### config.mk
export PLATFORM = asap7
export DESIGN_NAME = ps2_kbd_rx
export DESIGN_NICKNAME = d
export VERILOG_FILES = /design/src/rtl/ps2_pkg.sv /design/src/rtl/ps2_evt_fifo.sv /design/src/rtl/ps2_kbd_rx.sv
export SDC_FILE = /design/constraint.sdc
export NUM_CORES = 1
export LEC_CHECK = 0
export BUFFER_PORTS_ARGS = -buffer_cell BUFx2_ASAP7_75t_R
export CORE_UTILIZATION = 55
export CORNER = BC
export CTS_CLUSTER_SIZE = 8
export DETAILED_ROUTE_END_ITERATION = 7
export GPL_ROUTABILITY_DRIVEN = 1
export PLACE_DENSITY = 0.82
export REMOVE_ABC_BUFFERS = 1
export SLEW_MARGIN = 20
export SYNTH_ARGS = -nofsm -noshare
export SYNTH_HDL_FRONTEND = slang
export SYNTH_SLANG_ARGS = --single-unit
### constraint.sdc
# times in ps, capacitances in fF
create_clock -name clk -period 265 [get_ports clk]
set_input_delay 13.25 -clock clk [delete_from_list [all_inputs] [get_ports clk]]
set_output_delay 13.25 -clock clk [all_outputs]
set_load 3 [all_outputs]
### src/rtl/ps2_pkg.sv
// ---------------------------------------------------------------------------
// ps2_pkg
// Shared constants for the PS/2 keyboard receiver slice.
//   - Scan codes for the prefix bytes and the four movement keys.
//   - Bit positions of each key inside the wsad_down bitmap.
//   - Field positions of the break/extended flags inside a 10-bit key event.
//   - wsad_mask(): one-hot bitmap bit for a movement key, zero otherwise.
// ---------------------------------------------------------------------------
package ps2_pkg;

    localparam logic [7:0] SC_EXT = 8'hE0;
    localparam logic [7:0] SC_BRK = 8'hF0;
    localparam logic [7:0] SC_W   = 8'h1D;
    localparam logic [7:0] SC_A   = 8'h1C;
    localparam logic [7:0] SC_S   = 8'h1B;
    localparam logic [7:0] SC_D   = 8'h23;

    localparam int WSAD_S = 0;
    localparam int WSAD_A = 1;
    localparam int WSAD_W = 2;
    localparam int WSAD_D = 3;

    localparam int EVT_BRK = 9;
    localparam int EVT_EXT = 8;
    localparam int EVT_W   = 10;

    // Returns the bitmap bit a scan code controls; all zeros for other keys.
    function automatic logic [3:0] wsad_mask(input logic [7:0] code);
        logic [3:0] m;
        m = 4'b0000;
        case (code)
            SC_S:    m[WSAD_S] = 1'b1;
            SC_A:    m[WSAD_A] = 1'b1;
            SC_W:    m[WSAD_W] = 1'b1;
            SC_D:    m[WSAD_D] = 1'b1;
            default: m = 4'b0000;
        endcase
        return m;
    endfunction

endpackage

### src/rtl/ps2_evt_fifo.sv
// ---------------------------------------------------------------------------
// ps2_evt_fifo
// Synchronous show-ahead FIFO for key events with a sticky overflow flag.
// Ports:
//   clk      in   system clock
//   clrn     in   synchronous active-low reset
//   push     in   write request for wr_data
//   wr_data  in   DW-bit event word
//   pop_req  in   read request; ignored while empty
//   head     out  oldest entry, zero when empty
//   ready    out  FIFO non-empty
//   overflow out  sticky: a push was dropped because the FIFO was full
// ---------------------------------------------------------------------------
module ps2_evt_fifo #(
    parameter int AW = 3,
    parameter int DW = 10
) (
    input  logic          clk,
    input  logic          clrn,
    input  logic          push,
    input  logic [DW-1:0] wr_data,
    input  logic          pop_req,
    output logic [DW-1:0] head,
    output logic          ready,
    output logic          overflow
);

    localparam int DEPTH = 1 << AW;
    localparam int CW    = AW + 1;

    logic [DW-1:0] mem_q [DEPTH];
    logic [DW-1:0] mem_d [DEPTH];
    logic [AW-1:0] wr_ptr_q, wr_ptr_d;
    logic [AW-1:0] rd_ptr_q, rd_ptr_d;
    logic [CW-1:0] count_q, count_d;
    logic          ovf_q, ovf_d;
    logic          empty, full, do_push, do_pop;

    // Next-state logic. A pop frees a slot in the same cycle, so a push into
    // a full FIFO still succeeds when a pop happens alongside it.
    always_comb begin
        empty    = (count_q == '0);
        full     = (count_q == CW'(DEPTH));
        do_pop   = pop_req & ~empty;
        do_push  = push & (~full | do_pop);
        mem_d    = mem_q;
        wr_ptr_d = wr_ptr_q;
        rd_ptr_d = rd_ptr_q;
        if (do_push) begin
            mem_d[wr_ptr_q] = wr_data;
            wr_ptr_d        = wr_ptr_q + AW'(1);
        end
        if (do_pop) begin
            rd_ptr_d = rd_ptr_q + AW'(1);
        end
        count_d  = count_q + CW'(do_push) - CW'(do_pop);
        ovf_d    = ovf_q | (push & ~do_push);
        head     = empty ? '0 : mem_q[rd_ptr_q];
        ready    = ~empty;
        overflow = ovf_q;
    end

    // State registers; the overflow flag only ever clears on reset.
    always_ff @(posedge clk) begin
        if (!clrn) begin
            for (int i = 0; i < DEPTH; i++) begin
                mem_q[i] <= '0;
            end
            wr_ptr_q <= '0;
            rd_ptr_q <= '0;
            count_q  <= '0;
            ovf_q    <= 1'b0;
        end else begin
            mem_q    <= mem_d;
            wr_ptr_q <= wr_ptr_d;
            rd_ptr_q <= rd_ptr_d;
            count_q  <= count_d;
            ovf_q    <= ovf_d;
        end
    end

endmodule

### src/rtl/ps2_kbd_rx.sv
// ---------------------------------------------------------------------------
// ps2_kbd_rx
// PS/2 keyboard receiver. Oversamples ps2_clk/ps2_data, deframes 11-bit
// device-to-host frames, folds E0/F0 prefixes into 10-bit key events queued
// in a FIFO, and tracks which of W/A/S/D are currently held.
// Ports:
//   clk       in   system clock
//   clrn      in   synchronous active-low reset
//   ps2_clk   in   raw PS/2 clock (asynchronous)
//   ps2_data  in   raw PS/2 data (asynchronous)
//   rdn       in   active-low read strobe, pops the FIFO head
//   data      out  FIFO head: [9]=break, [8]=extended, [7:0]=scan code
//   ready     out  FIFO non-empty
//   overflow  out  sticky lost-event flag
//   wsad_down out  held keys: [0]=S, [1]=A, [2]=W, [3]=D
// Optional build macro PS2_RX_TIMEOUT_EN: abandons a partial frame after
// TIMEOUT_CYCLES clk cycles without a ps2_clk falling edge.
// ---------------------------------------------------------------------------
module ps2_kbd_rx
    import ps2_pkg::*;
#(
    parameter int FIFO_AW        = 3,
    parameter int SYNC_STAGES    = 3,
    parameter int TIMEOUT_CYCLES = 50000
) (
    input  logic       clk,
    input  logic       clrn,
    input  logic       ps2_clk,
    input  logic       ps2_data,
    input  logic       rdn,
    output logic [9:0] data,
    output logic       ready,
    output logic       overflow,
    output logic [3:0] wsad_down
);

    logic [SYNC_STAGES-1:0] clk_sync_q, clk_sync_d;
    logic [SYNC_STAGES-1:0] dat_sync_q, dat_sync_d;
    logic                   clk_prev_q, clk_prev_d;
    logic [3:0]             bit_cnt_q, bit_cnt_d;
    logic [9:0]             frame_q, frame_d;
    logic                   ext_q, ext_d;
    logic                   brk_q, brk_d;
    logic [3:0]             wsad_q, wsad_d;
    logic                   fall, dat_bit, frame_done, frame_ok, push, timeout;
    logic [7:0]             rx_byte;
    logic [EVT_W-1:0]       evt_word;

    // Falling edge seen at the output of the synchronizer; data is taken
    // from the same synchronizer depth so both lines stay aligned.
    assign fall    = clk_prev_q & ~clk_sync_q[SYNC_STAGES-1];
    assign dat_bit = dat_sync_q[SYNC_STAGES-1];

`ifdef PS2_RX_TIMEOUT_EN
    localparam int IDLE_W = $clog2(TIMEOUT_CYCLES + 1);
    localparam logic [IDLE_W-1:0] IDLE_MAX = IDLE_W'(TIMEOUT_CYCLES);

    logic [IDLE_W-1:0] idle_q, idle_d;

    // Saturating count of cycles since the last falling edge.
    always_comb begin
        idle_d = idle_q;
        if (fall) begin
            idle_d = '0;
        end else if (idle_q != IDLE_MAX) begin
            idle_d = idle_q + IDLE_W'(1);
        end
        timeout = (bit_cnt_q != 4'd0) && (idle_q == IDLE_MAX);
    end

    always_ff @(posedge clk) begin
        if (!clrn) begin
            idle_q <= '0;
        end else begin
            idle_q <= idle_d;
        end
    end
`else
    logic [31:0] timeout_unused;
    assign timeout_unused = TIMEOUT_CYCLES;
    assign timeout        = 1'b0;
`endif

    // Frame assembly and prefix folding. Bits shift in from the top, so after
    // ten edges frame_q[0] is the start bit, [8:1] the byte, [9] the parity,
    // and the stop bit is the live sample on the eleventh edge.
    always_comb begin
        clk_sync_d = {clk_sync_q[SYNC_STAGES-2:0], ps2_clk};
        dat_sync_d = {dat_sync_q[SYNC_STAGES-2:0], ps2_data};
        clk_prev_d = clk_sync_q[SYNC_STAGES-1];
        frame_done = fall && (bit_cnt_q == 4'd10);
        frame_ok   = ~frame_q[0] & dat_bit & (^frame_q[9:1]);
        rx_byte    = frame_q[8:1];
        evt_word   = {2'b00, rx_byte};
        evt_word[EVT_BRK] = brk_q;
        evt_word[EVT_EXT] = ext_q;
        push      = 1'b0;
        bit_cnt_d = bit_cnt_q;
        frame_d   = frame_q;
        ext_d     = ext_q;
        brk_d     = brk_q;
        wsad_d    = wsad_q;
        if (fall) begin
            frame_d   = {dat_bit, frame_q[9:1]};
            bit_cnt_d = frame_done ? 4'd0 : bit_cnt_q + 4'd1;
        end
        if (frame_done && frame_ok) begin
            if (rx_byte == SC_EXT) begin
                ext_d = 1'b1;
            end else if (rx_byte == SC_BRK) begin
                brk_d = 1'b1;
            end else begin
                push  = 1'b1;
                ext_d = 1'b0;
                brk_d = 1'b0;
                if (!ext_q) begin
                    wsad_d = brk_q ? (wsad_q & ~wsad_mask(rx_byte))
                                   : (wsad_q | wsad_mask(rx_byte));
                end
            end
        end
        if (timeout) begin
            bit_cnt_d = 4'd0;
            ext_d     = 1'b0;
            brk_d     = 1'b0;
        end
    end

    // Receiver state. Sync chains reset to the idle-high line level so that
    // leaving reset never looks like a falling edge.
    always_ff @(posedge clk) begin
        if (!clrn) begin
            clk_sync_q <= '1;
            dat_sync_q <= '1;
            clk_prev_q <= 1'b1;
            bit_cnt_q  <= 4'd0;
            frame_q    <= '0;
            ext_q      <= 1'b0;
            brk_q      <= 1'b0;
            wsad_q     <= 4'b0000;
        end else begin
            clk_sync_q <= clk_sync_d;
            dat_sync_q <= dat_sync_d;
            clk_prev_q <= clk_prev_d;
            bit_cnt_q  <= bit_cnt_d;
            frame_q    <= frame_d;
            ext_q      <= ext_d;
            brk_q      <= brk_d;
            wsad_q     <= wsad_d;
        end
    end

    assign wsad_down = wsad_q;

    ps2_evt_fifo #(
        .AW (FIFO_AW),
        .DW (EVT_W)
    ) u_fifo (
        .clk      (clk),
        .clrn     (clrn),
        .push     (push),
        .wr_data  (evt_word),
        .pop_req  (~rdn),
        .head     (data),
        .ready    (ready),
        .overflow (overflow)
    );

endmodule

* Word-level counts from Yosys, hierarchy flattened
Index checks and enable logic that the tools add are counted.
** Word-level totals
- Word-level logic and storage cells :: 102
- Output and inout port bits :: 16
- Register bits :: 118
- Input bits :: 5
** Cells by class
- Reductions and logical operators :: 8
- $lt $le $gt $ge :: 3
- Bitwise operators :: 22
- Add/subtract/negate cells :: 5
- Eq/ne operators :: 9
- Mux-type cells :: 35
** Operators with widths (count)
- bitwise mux 80 bit :: 1
- 2-to-1 mux 10 bit :: 4
- binary-select mux 10 bit (select 3 bit) :: 1
- demux 10 bit (select 3 bit) :: 1
- 2-to-1 mux 1 bit :: 26
- == test 8 x 5 -> 1 bit (second input constant) :: 3
- == test 8 bit (second input constant) :: 2
- NOT 1 bit :: 9
- XOR reduction 9 bit :: 1
- == test 4 bit (second input constant) :: 2
- == test 8 x 6 -> 1 bit (second input constant) :: 1
- >= comparator 4 bit (second input constant) :: 2
- 2-to-1 mux 4 bit :: 2
- NOT 3 -> 4 bit :: 2
- adder 3 x 1 -> 3 bit (second input constant) :: 2
- AND 1 bit :: 6
- adder 4 x 1 -> 4 bit :: 1
- adder 4 x 1 -> 4 bit (second input constant) :: 1
- AND 4 bit :: 1
- zero test 4 bit :: 1
- less-than comparator 4 x 1 -> 1 bit (second input constant) :: 1
- NOT 4 bit :: 1
- bitwise OR 4 bit :: 1
- AND reduction 2 bit :: 2
- 5 further kinds :: 8

* Logic depth before layout (Yosys ltp)
Gate-level depths: netlist of run 1.
- Depth after elaboration :: 9
- Mapped depth :: 10
- Mapped depth without buffers :: 10

* Hierarchy
Synthesis of run 1 repeated with hierarchy kept, for this count alone.
** Second synthesis, totals
- Cells, all modules :: 728
- Area, all modules :: 90.104 um^2
** By module, submodules not included
- ps2_evt_fifo :: area an instance 70.509 um^2, instances 1, cells an instance 576, seq. area each 26.536 um^2
- ps2_kbd_rx :: area an instance 19.596 um^2, instances 1, cells an instance 152, seq. area each 7.873 um^2

* Least setup slack after synthesis of run 1
OpenSTA, ideal clock, no wires.
- Path kind :: flip-flop to flip-flop
- Start point :: register frame_q[6]
- End point :: register u_fifo.count_q[2]
- Setup slack :: 2.4 ps
- Data required time :: 249.9 ps
- Period minus slack after synthesis :: 262.6 ps
- Data arrival time :: 247.5 ps
- Stages on the path, launching flop included :: 11
- Cells stage by stage :: DFFHQNx1 -> BUFx6f -> OR4x1 -> OR4x1 -> NAND2x1 -> NOR2x1 -> NAND3x1 -> FAx1 -> XNOR2x2 -> XNOR2x2 -> AND2x2
** On the way
- Cells in the longest elaborated chain, start to end :: 7
- Elaborated cells on any way between the ends :: 11
** RTL lines
- from (decl) :: line ps2_kbd_rx.sv:41 : logic [9:0] frame_q, frame_d;
- from (signal assigned) :: line ps2_kbd_rx.sv:146 : frame_q <= frame_d;
- == test 8 bit / XOR reduction 9 bit (equally long branches) :: line ps2_kbd_rx.sv:110, ps2_kbd_rx.sv:92
- 2-to-1 mux 1 bit / AND 1 bit (equally long branches) :: line ps2_kbd_rx.sv:110, ps2_kbd_rx.sv:92
- 2-to-1 mux 1 bit / logical AND 1 bit (equally long branches) :: line ps2_kbd_rx.sv:108, ps2_kbd_rx.sv:107
- 2-to-1 mux 1 bit (*) :: line ps2_kbd_rx.sv:107 : if (frame_done && frame_ok) begin
- AND 1 bit (*) :: line ps2_evt_fifo.sv:45 : do_push = push & (~full | do_pop);
- adder 4 x 1 -> 4 bit (*) :: line ps2_evt_fifo.sv:56 : count_d = count_q + CW'(do_push) - CW'(do_pop);
- subtractor 4 x 1 -> 4 bit (*) :: line ps2_evt_fifo.sv:56
- to (signal assigned) :: line ps2_evt_fifo.sv:77 : count_q <= count_d;
- to (decl) :: line ps2_evt_fifo.sv:35 : logic [CW-1:0] count_q, count_d;
Mark *: on every way between the ends. The rest lies on a longest branch, timed or not.
A chain may end at the register's enable or synchronous reset.

* Final worst setup path of run 1
- Start point :: register frame_q[4]
- End point :: register u_fifo.mem_q[29] in the netlist's numbering
** On the way
- Cells in the longest elaborated chain, start to end :: 5
- Elaborated cells on any way between the ends :: 9
** RTL lines
- == test 8 bit / XOR reduction 9 bit (equally long branches) :: line ps2_kbd_rx.sv:110, ps2_kbd_rx.sv:92
- 2-to-1 mux 1 bit / AND 1 bit (equally long branches) :: line ps2_kbd_rx.sv:110, ps2_kbd_rx.sv:92
- 2-to-1 mux 1 bit / logical AND 1 bit (equally long branches) :: line ps2_kbd_rx.sv:108, ps2_kbd_rx.sv:107
- 2-to-1 mux 1 bit (*) :: line ps2_kbd_rx.sv:107
- AND 1 bit (*) :: line ps2_evt_fifo.sv:45
- to (signal assigned) :: line ps2_evt_fifo.sv:74 : mem_q <= mem_d;
- to (decl) :: line ps2_evt_fifo.sv:31 : logic [DW-1:0] mem_q [DEPTH];
Marked as above.

==> results_tabular.tex, run 1 <==
\begin{tabular}{lr}
\hline
Metric & Value \\
\hline
\multicolumn{2}{l}{\textbf{Run status}} \\
\quad Status & completed \\
\multicolumn{2}{l}{\textbf{Timing}} \\
\quad Clock Skews & 3.85 ps \\
\quad Final worst path period need & between 200 and 300 ps \\
\quad RSZ-0062 raised after global routing & yes \\
\quad Final setup vio count & 0 \\
\quad Final Hold Vio Count & 0 \\
\quad Fin Setup TNS & 0 ps \\
\quad Final Worst Setup Slack & $\sim$4.2 ps \\
\quad Portion of the clock cycle consumed by the worst path in the final layout & 0.984 \\
\quad Worst max-slew margin expressed relative to the limit & 0.436 \\
\quad Pins Over Slew Limit & 0 \\
\quad Worst Tran Pin Value & between 150 and 200 ps \\
\quad Fmax achieved & between 3000 and 4000 MHz \\
\multicolumn{2}{l}{\textbf{Drt}} \\
\quad Detailed-route DRC error count & 0 \\
\quad Antenna-violating nets left & 0 \\
\quad Drt first pass iters & 6 \\
\quad Via-to-Cell Ratio & between 7 and 8 \\
\quad Average wire per cell in the routed design & 1.94 um \\
\quad Number of design-rule violations left by the first detailed-router iteration & 208 \\
\quad Routed WL & around 1600 um \\
\quad Total number of vias & 6082 \\
\multicolumn{2}{l}{\textbf{Synth}} \\
\quad Biggest area consumer among synthesized cells & DFFHQNx1\_ASAP7\_75t\_R \\
\quad Top FF cell, synth & DFFHQNx1\_ASAP7\_75t\_R \\
\quad Register bit total from synthesis & between 100 and 150 \\
\quad Share of flip-flops with an asynchronous set or reset & 0 \\
\quad Count of different cell masters after synthesis & 34 \\
\quad Cell area after synthesis & between 80 and 90 um2 \\
\quad Cells after synthesis & slightly above 700 \\
\quad Sequential area share after synthesis & 0.392 \\
\quad Average cell area after synthesis & 0.124 um2 \\
\quad Synth Warn \# & 1 \\
\quad Yosys top cell area share & 0.392 \\
\quad Main area contributors after synthesis & DFFHQNx1\_ASAP7\_75t\_R (39\%), OA211x2\_ASAP7\_75t\_R (18\%), NAND2x1\_ASAP7\_75t\_R (13\%) \\
\multicolumn{2}{l}{\textbf{Clock network}} \\
\quad Cts bufs inserted & 17 \\
\quad Clock-pin slew reported for the worst setup and hold paths after clock tree synthesis & 10 ps \\
\quad Clk buf depth & 2 \\
\quad Root Driver & BUFx4\_ASAP7\_75t\_R \\
\quad Count of clock tree sinks & between 100 and 150 \\
\quad Worst skew pair latency & $\sim$61 ps \\
\quad Deepest level of the CTS H-tree & 4 \\
\quad CTS tree & built \\
\multicolumn{2}{l}{\textbf{Global route}} \\
\quad Largest net degree at the start of global routing & between 100 and 150 \\
\quad Wire length of the first global-routing pass & about 2600 um \\
\quad GRT Residual Overflow & 0 \\
\quad Via count of the first global-routing pass & approximately 5600 \\
\quad Gr usage total & 0.0923 \\
\multicolumn{2}{l}{\textbf{Finish}} \\
\quad Net count of the finished layout & 735 \\
\quad ANT cells & 0 \\
\quad P\&R area growth vs syn & 8.05\% \\
\quad Highest-count cells in the layout ignoring fill and taps & OA211x2\_ASAP7\_75t\_R (139), NAND2x1\_ASAP7\_75t\_R (134), DFFHQNx1\_ASAP7\_75t\_R (117), INVx1\_ASAP7\_75t\_R (116), BUFx2\_ASAP7\_75t\_R (32) \\
\quad Most common library cell in the layout ignoring fill and taps & OA211x2\_ASAP7\_75t\_R \\
\quad Ratio of cells with drive above 1 in the final layout & 0.362 \\
\quad Final Core Density & 0.607 \\
\multicolumn{2}{l}{\textbf{Die}} \\
\quad Floorplan Core Area & about 160 um2 \\
\quad Core Rows & 46 \\
\quad Die width & around 15 um \\
\quad Starting Density & 0.562 \\
\quad Y dimension of the die & 14.6 um \\
\quad Die Outline Area & around 210 um2 \\
\quad I/O pin count & 21 \\
\multicolumn{2}{l}{\textbf{Power and ir drop}} \\
\quad Power Internal & 1370 uW \\
\quad Maximum VDD drop & 6990 uV \\
\quad Leak & 0.0700 uW \\
\quad Logic pwr share & 0.224 \\
\quad Power Dens Cells & 19500 mW/mm2 \\
\quad Clock group share of total power & 0.394 \\
\quad Power spent charging and discharging nets & between 400 and 500 uW \\
\quad Switch share & 0.263 \\
\quad Flop pwr share & 0.382 \\
\multicolumn{2}{l}{\textbf{Worst setup path}} \\
\quad Worst-path cell chain & INVx1, OR4x1, OR4x1, BUFx3, AND5x2, OA211x2, NAND2x1, OA211x2 \\
\quad CP max stage delay & around 53 ps \\
\quad Endpoint class of the critical path & flip-flop \\
\quad Critical path type & reg2reg \\
\quad Critical path arrival & 311 ps \\
\quad Peak fanout along the critical path & 20 \\
\quad Critical Path Source Type & flip-flop \\
\quad Data required time at the worst endpoint & approximately 310 ps \\
\quad Slowest cell on crit path & OA211x2\_ASAP7\_75t\_R \\
\multicolumn{2}{l}{\textbf{Placement}} \\
\quad Routability cong. & $\sim$0.55 \\
\quad HPWL reported at the end of detailed placement & $\sim$1000 um \\
\quad Worst slack at placement & $\sim$5.3 ps \\
\quad PortBufs & 20 \\
\multicolumn{2}{l}{\textbf{Min path}} \\
\quad Worst min-delay path class & in2reg \\
\multicolumn{2}{l}{\textbf{Run}} \\
\quad Number of max-capacitance violations reported & 0 \\
\hline
\end{tabular}
==> power by group through the flow <==
stage               clock network, uW  logic [uW]  registers [uW]
global route                      758         433             708
finish                            730         416             708
CTS                               734         401             714
floorplan                           0         312             777
global placement                    0         390             732
detailed placement                  0         393             733
==> cell families after synthesis <==
| family | after synthesis | synth area share |
|---|---|---|
| XOR/XNOR | 17 | 0.0319 |
| flip-flops | 118 | 0.392 |
| AO/OA/AOI/OAI | 165 | 0.214 |
| AND/OR/NAND/NOR | 229 | 0.238 |
| buffers and inverters | 176 | 0.122 |
| adder cells (fa/ha/maj) | 1 | 0.00232 |
==> per-stage QoR <==
stage,hold WS [ps],total power [uW],instance area (um2),cells
after global placement,24.7,1120,89.0,786
final,3.56,1850,94.9,829
after floorplan,8.09,1090,82.3,648
after global routing,1.43,1900,94.9,829
after CTS,1.47,1850,94.4,824
after detailed placement,24.9,1130,89.0,786
==> worst max-delay path, delay by kind of cell (launching register included) <==
kind                   cells  cell delay [ps]
AO/OA/AOI/OAI              2               76
AND/OR/NAND/NOR            4               96
buffers and inverters      2               30
flip-flops                 1               43
==> final timing paths <==
kind / start / end / slack [ps] / cells after the start
max: frame_q[4]$_SDFFE_PN0P_ / u_fifo.mem_q[29]$_SDFFE_PN0P_ / 4 / 8
min: rdn / u_fifo.rd_ptr_q[1]$_SDFFE_PN0P_ / 4 / 5
max reg2reg: frame_q[4]$_SDFFE_PN0P_ / u_fifo.mem_q[29]$_SDFFE_PN0P_ / 4 / 8
min reg2reg: dat_sync_q[1]$_SDFF_PN1_ / dat_sync_q[2]$_SDFF_PN1_ / 29 / 1
==> final cells by class <==
cell class	instances	area, um2
inverter	118	5.19
sequential	118	34.4
fill	777	61.4
clock buffer	25	4.53
multi-input combinational	413	42.8
clock inverter	2	0.146
timing repair buffer	61	5.10
tap	92	2.68
==> registers in the layout, indices dropped and copies added (netlist names) <==
signal           cells
ext_q                1
clk_prev_q           1
u_fifo.overflow      1
bit_cnt_q            4
u_fifo.wr_ptr_q      3
clk_sync_q           3
frame_q             10
u_fifo.rd_ptr_q      3
brk_q                1
u_fifo.mem_q        80
wsad_down            4
u_fifo.count_q       4
dat_sync_q           3
==> synth_stat cells (3+ instances only) <==
master                instances
NAND2x1_ASAP7_75t_R         134
NOR2x1_ASAP7_75t_R            5
BUFx6f_ASAP7_75t_R           14
DFFHQNx1_ASAP7_75t_R        118
OR4x1_ASAP7_75t_R             7
AND4x1_ASAP7_75t_R            3
AO21x1_ASAP7_75t_R           16
OR2x2_ASAP7_75t_R             4
OAI21x1_ASAP7_75t_R           5
INVx1_ASAP7_75t_R           117
AND2x2_ASAP7_75t_R           12
BUFx3_ASAP7_75t_R             8
OA211x2_ASAP7_75t_R         138
BUFx4f_ASAP7_75t_R            4
XNOR2x1_ASAP7_75t_R           4
OA21x2_ASAP7_75t_R            3
BUFx2_ASAP7_75t_R            32
OR3x1_ASAP7_75t_R            29
AND3x1_ASAP7_75t_R           24
XNOR2x2_ASAP7_75t_R          10
==> what timing repair did <==
action	in CTS	in global routing
hold buffers	11	1
hold endpoints to repair	4	5
setup endpoints to repair	0	13
gates resized for setup	0	1
setup buffers	0	3
==> per-layer routing <==
layer / routed length [um] / up-vias / share of wire / track usage
M1: - / 2392 / - / -
M2: 611 / 3314 / 0.38 / 0.212
M3: 806 / 339 / 0.50 / 0.190
M4: 171 / 37 / 0.11 / 0.0279
M5: 18 / 0 / 0.011 / 0.0182
M6: 0 / 0 / 0 / 0
M7: 0 / - / 0 / 0
Note: power is estimated with default switching activity, not from simulation.
==> run 2, diff against run 1 <==
--- a/config.mk
+++ b/config.mk
@@ -11,7 +11,7 @@
 export CTS_CLUSTER_SIZE = 8
 export DETAILED_ROUTE_END_ITERATION = 7
 export GPL_ROUTABILITY_DRIVEN = 1
-export PLACE_DENSITY = 0.82
+export PLACE_DENSITY = 0.86
 export REMOVE_ABC_BUFFERS = 1
 export SLEW_MARGIN = 20
 export SYNTH_ARGS = -nofsm -noshare
==> run 2 against run 1 <==
Against the previous run:
- sequential share of layout area shrank 0.050 points
- register-to-register slack hardly changed
- maximum frequency about the same
- die area is the same
- power grew 1.4%
- via count is 0.49% higher
- cell count grew 0.12%
- first-iteration DRC count up 16%
- wire length is 0.37% lower
- final area grew 0.14%
==> results_tabular.tex, run 2 (synthesis gave the netlist of run 1 again) <==
\begin{tabular}{lr}
\hline
Metric & Value \\
\hline
\multicolumn{2}{l}{\textbf{Power and ir drop}} \\
\quad Power Dens Cells & 19800 mW/mm2 (+1.3\%) \\
\quad Power Internal & 1390 uW (+1.7\%) \\
\quad Switch share & 0.261 (-0.00223) \\
\quad Total chip power & 1880 uW (+1.4\%) \\
\quad Flop pwr share & 0.377 (-0.005) \\
\quad Power spent charging and discharging nets & 491 uW (+0.55\%) \\
\quad Logic pwr share & 0.218 (-0.006) \\
\quad Clock group share of total power & 0.406 (+0.012) \\
\quad Maximum VDD drop & 6310 uV (-9.8\%) \\
\quad Leak & 0.0700 uW (about the same) \\
\multicolumn{2}{l}{\textbf{Finish}} \\
\quad Largest registers & u\_fifo.mem\_q (80), frame\_q (10) \\
\quad Non-filler instance count after layout & 830 (+0.12\%) \\
\quad ANT cells & 0 (unchanged) \\
\quad Ratio of cells with drive above 1 in the final layout & 0.363 (+0.000864) \\
\quad Number of flip-flops in the largest register & 80 (unchanged) \\
\quad Most common library cell in the layout ignoring fill and taps & OA211x2\_ASAP7\_75t\_R \\
\quad Net count of the finished layout & 732 (-0.41\%) \\
\quad Highest-count cells in the layout ignoring fill and taps & OA211x2\_ASAP7\_75t\_R (138), NAND2x1\_ASAP7\_75t\_R (134), INVx1\_ASAP7\_75t\_R (117), DFFHQNx1\_ASAP7\_75t\_R (117), BUFx2\_ASAP7\_75t\_R (39) \\
\quad Top reg by flops & u\_fifo.mem\_q \\
\quad P\&R area growth vs syn & 8.20\% \\
\quad Fill cell count & 730 (-6.0\%) \\
\multicolumn{2}{l}{\textbf{Min path}} \\
\quad Worst Hold Path EP & clk\_sync\_q[1]\$\_SDFF\_PN1\_ \\
\quad Worst min-delay path class & in2reg \\
\quad Cell count of the worst hold path & 3 (-2) \\
\quad Worst min-delay path startpoint & clrn \\
\multicolumn{2}{l}{\textbf{Timing}} \\
\quad Fmax achieved & 3840 MHz (about the same) \\
\quad Worst Tran Pin Value & 113 ps (-67.8 ps) \\
\quad Portion of the clock cycle consumed by the worst path in the final layout & 0.984 (about the same) \\
\quad Final setup vio count & 0 (unchanged) \\
\quad Final worst path period need & 261 ps (-0.0249 ps) \\
\quad Final Worst Setup Slack & 4.24 ps (+0.0249 ps) \\
\quad Final Hold Vio Count & 0 (unchanged) \\
\quad Worst max-slew margin expressed relative to the limit & 0.648 (+0.212) \\
\quad Clock Skews & 3.65 ps (-0.198 ps) \\
\quad Final worst hold slack & 4.36 ps (+0.801 ps) \\
\quad Pins Over Slew Limit & 0 (unchanged) \\
\quad RSZ-0062 raised after global routing & yes \\
\quad Fin Setup TNS & 0 ps (unchanged) \\
\multicolumn{2}{l}{\textbf{Worst setup path}} \\
\quad Top Family by Delay on Critical Path & XOR/XNOR gates \\
\quad Critical Path Source Type & flip-flop \\
\quad CP dominant cell by count & XNOR2x2\_ASAP7\_75t\_R \\
\quad Critical path arrival & 313 ps (+2 ps) \\
\quad Peak fanout along the critical path & 3 (-85\%) \\
\quad Worst-path cell chain & XNOR2x1, XNOR2x1, XOR2x1, XNOR2x2, NOR2x2, NAND3x1, FAx1, XNOR2x2, XNOR2x2, AND2x2 \\
\quad Critical path type & reg2reg \\
\quad Source of the worst register-to-register timing path & frame\_q[8]\$\_SDFFE\_PN0P\_ \\
\quad Number of buffers and inverters on the critical path & 0 (-2) \\
\quad Slowest cell on crit path & DFFHQNx1\_ASAP7\_75t\_R \\
\quad Endpoint class of the critical path & flip-flop \\
\quad Setup slack of the most critical reg-to-reg path & 4 ps (about the same) \\
\quad CP max stage delay & 46 ps (-8 ps) \\
\quad Worst reg2reg path depth & 10 (+2) \\
\quad Data required time at the worst endpoint & 317 ps (+2 ps) \\
\quad Worst R2R End & u\_fifo.count\_q[2]\$\_SDFF\_PN0\_ \\
\multicolumn{2}{l}{\textbf{Die}} \\
\quad Core Rows & 46 (unchanged) \\
\quad Die width & 14.6 um (unchanged) \\
\quad I/O pin count & 21 (unchanged) \\
\quad Y dimension of the die & 14.6 um (unchanged) \\
\quad Floorplan Core Area & 156 um2 (unchanged) \\
\quad Die Outline Area & 214 um2 (unchanged) \\
\quad Starting Density & 0.562 (unchanged) \\
\multicolumn{2}{l}{\textbf{Clock network}} \\
\quad Root Driver & BUFx4\_ASAP7\_75t\_R \\
\quad Clk buf depth & 2 (unchanged) \\
\quad Count of clock tree sinks & 118 (unchanged) \\
\quad Cts bufs inserted & 17 (unchanged) \\
\quad Worst skew pair latency & 62 ps (about the same) \\
\quad Deepest level of the CTS H-tree & 4 (unchanged) \\
\quad CTS tree & built \\
\quad Clock-pin slew reported for the worst setup and hold paths after clock tree synthesis & 10 ps (about the same) \\
\multicolumn{2}{l}{\textbf{Drt}} \\
\quad Average wire per cell in the routed design & 1.93 um (-0.49\%) \\
\quad Antenna-violating nets left & 0 (unchanged) \\
\quad Routed WL & 1600 um (-0.37\%) \\
\quad Detailed-route DRC error count & 0 (unchanged) \\
\quad Drt first pass iters & 4 (-2) \\
\quad Number of design-rule violations left by the first detailed-router iteration & 241 (+16\%) \\
\quad Via-to-Cell Ratio & 7.36 (+0.37\%) \\
\quad Total number of vias & 6112 (+0.49\%) \\
\multicolumn{2}{l}{\textbf{Placement}} \\
\quad Routability cong. & 0.555 (about the same) \\
\quad Placed cell count & 784 (-0.25\%) \\
\quad HPWL reported at the end of detailed placement & 1020 um (+0.69\%) \\
\quad Worst slack at placement & 5.65 ps (+0.329 ps) \\
\quad PortBufs & 20 (unchanged) \\
\multicolumn{2}{l}{\textbf{Run status}} \\
\quad Status & completed \\
\multicolumn{2}{l}{\textbf{Global route}} \\
\quad Global routing M2 resource utilization & 0.202 (-0.00921) \\
\quad Wire length of the first global-routing pass & 2590 um (+0.86\%) \\
\quad Gr usage total & 0.0940 (+0.00170) \\
\quad Global Route M4 Usage & 0.0279 (unchanged) \\
\quad GR Layer Usage M3 & 0.203 (+0.0133) \\
\quad Largest net degree at the start of global routing & 87 (-28\%) \\
\quad Via count of the first global-routing pass & 5648 (+0.66\%) \\
\quad Global route hottest layer & M3 \\
\quad GRT Residual Overflow & 0 (unchanged) \\
\multicolumn{2}{l}{\textbf{Run}} \\
\quad Number of max-capacitance violations reported & 0 (unchanged) \\
\hline
\end{tabular}
## run 2: what timing repair did
item / 4_1_cts / 5_1_grt
resized for setup: 0 / 1
pin swaps: 0 / 1
setup endpoints to repair: 2 / 2
hold endpoints to repair: 17 / 0
setup buffers: 2 / 1
hold buffers: 12 / 0
## run 2: worst register-to-register path, stage delays in order, from the launching register on
cell	delay [ps]
DFFHQNx1_ASAP7_75t_R	46
XNOR2x1_ASAP7_75t_R	20
XNOR2x1_ASAP7_75t_R	22
XOR2x1_ASAP7_75t_R	22
XNOR2x2_ASAP7_75t_R	31
NOR2x2_ASAP7_75t_R	11
NAND3x1_ASAP7_75t_R	13
FAx1_ASAP7_75t_R	23
XNOR2x2_ASAP7_75t_R	29
XNOR2x2_ASAP7_75t_R	20
AND2x2_ASAP7_75t_R	14
## run 2: worst max-delay path by stage
stage	end	cells after the start	slack, ps	start
after floorplan	u_fifo.rd_ptr_q[2]$_SDFFE_PN0P_	4	-63	u_fifo.rd_ptr_q[0]$_SDFFE_PN0P_
after global placement	u_fifo.count_q[2]$_SDFF_PN0_	10	8	frame_q[7]$_SDFFE_PN0P_
after detailed placement	u_fifo.count_q[2]$_SDFF_PN0_	10	6	frame_q[7]$_SDFFE_PN0P_
after CTS	u_fifo.count_q[2]$_SDFF_PN0_	10	3	frame_q[8]$_SDFFE_PN0P_
after global routing	u_fifo.mem_q[59]$_SDFFE_PN0P_	8	-2	frame_q[4]$_SDFFE_PN0P_
final	u_fifo.count_q[2]$_SDFF_PN0_	10	4	frame_q[8]$_SDFFE_PN0P_
## run 2: cell type report
class                           count  area, um2  share of cell area
Multi-Input combinational cell    412       42.8               0.450
Sequential cell                   118       34.4               0.362
Inverter                          118       5.18              0.0545
Timing Repair Buffer               59       4.99              0.0525
Clock buffer                       30       4.93              0.0518
Tap cell                           92       2.68              0.0282
Clock inverter                      1     0.0729            0.000767
## run 2: power by group through the flow
| stage | logic, uW | clock network [uW] | registers [uW] |
|---|---|---|---|
| after floorplan | 312 | 0 | 777 |
| after global placement | 382 | 0 | 733 |
| after detailed placement | 386 | 0 | 733 |
| after CTS | 407 | 766 | 708 |
| after global routing | 425 | 789 | 708 |
| final | 409 | 763 | 708 |
## run 2: metal layers
layer  wire, um  vias to the layer above
M1            -                     2387
M2          556                     3287
M3          848                      399
M4          173                       35
M5           22                        2
M6            0                        2
M7            0                        -
## run 2: stage by stage
step	cell area (um2)	util
3_5_place_dp	88.9	0.569
5_1_grt	95.0	0.608
6_report	95.0	0.608
3_3_place_gp	88.9	0.569
4_1_cts	94.9	0.607
2_1_floorplan	82.3	-
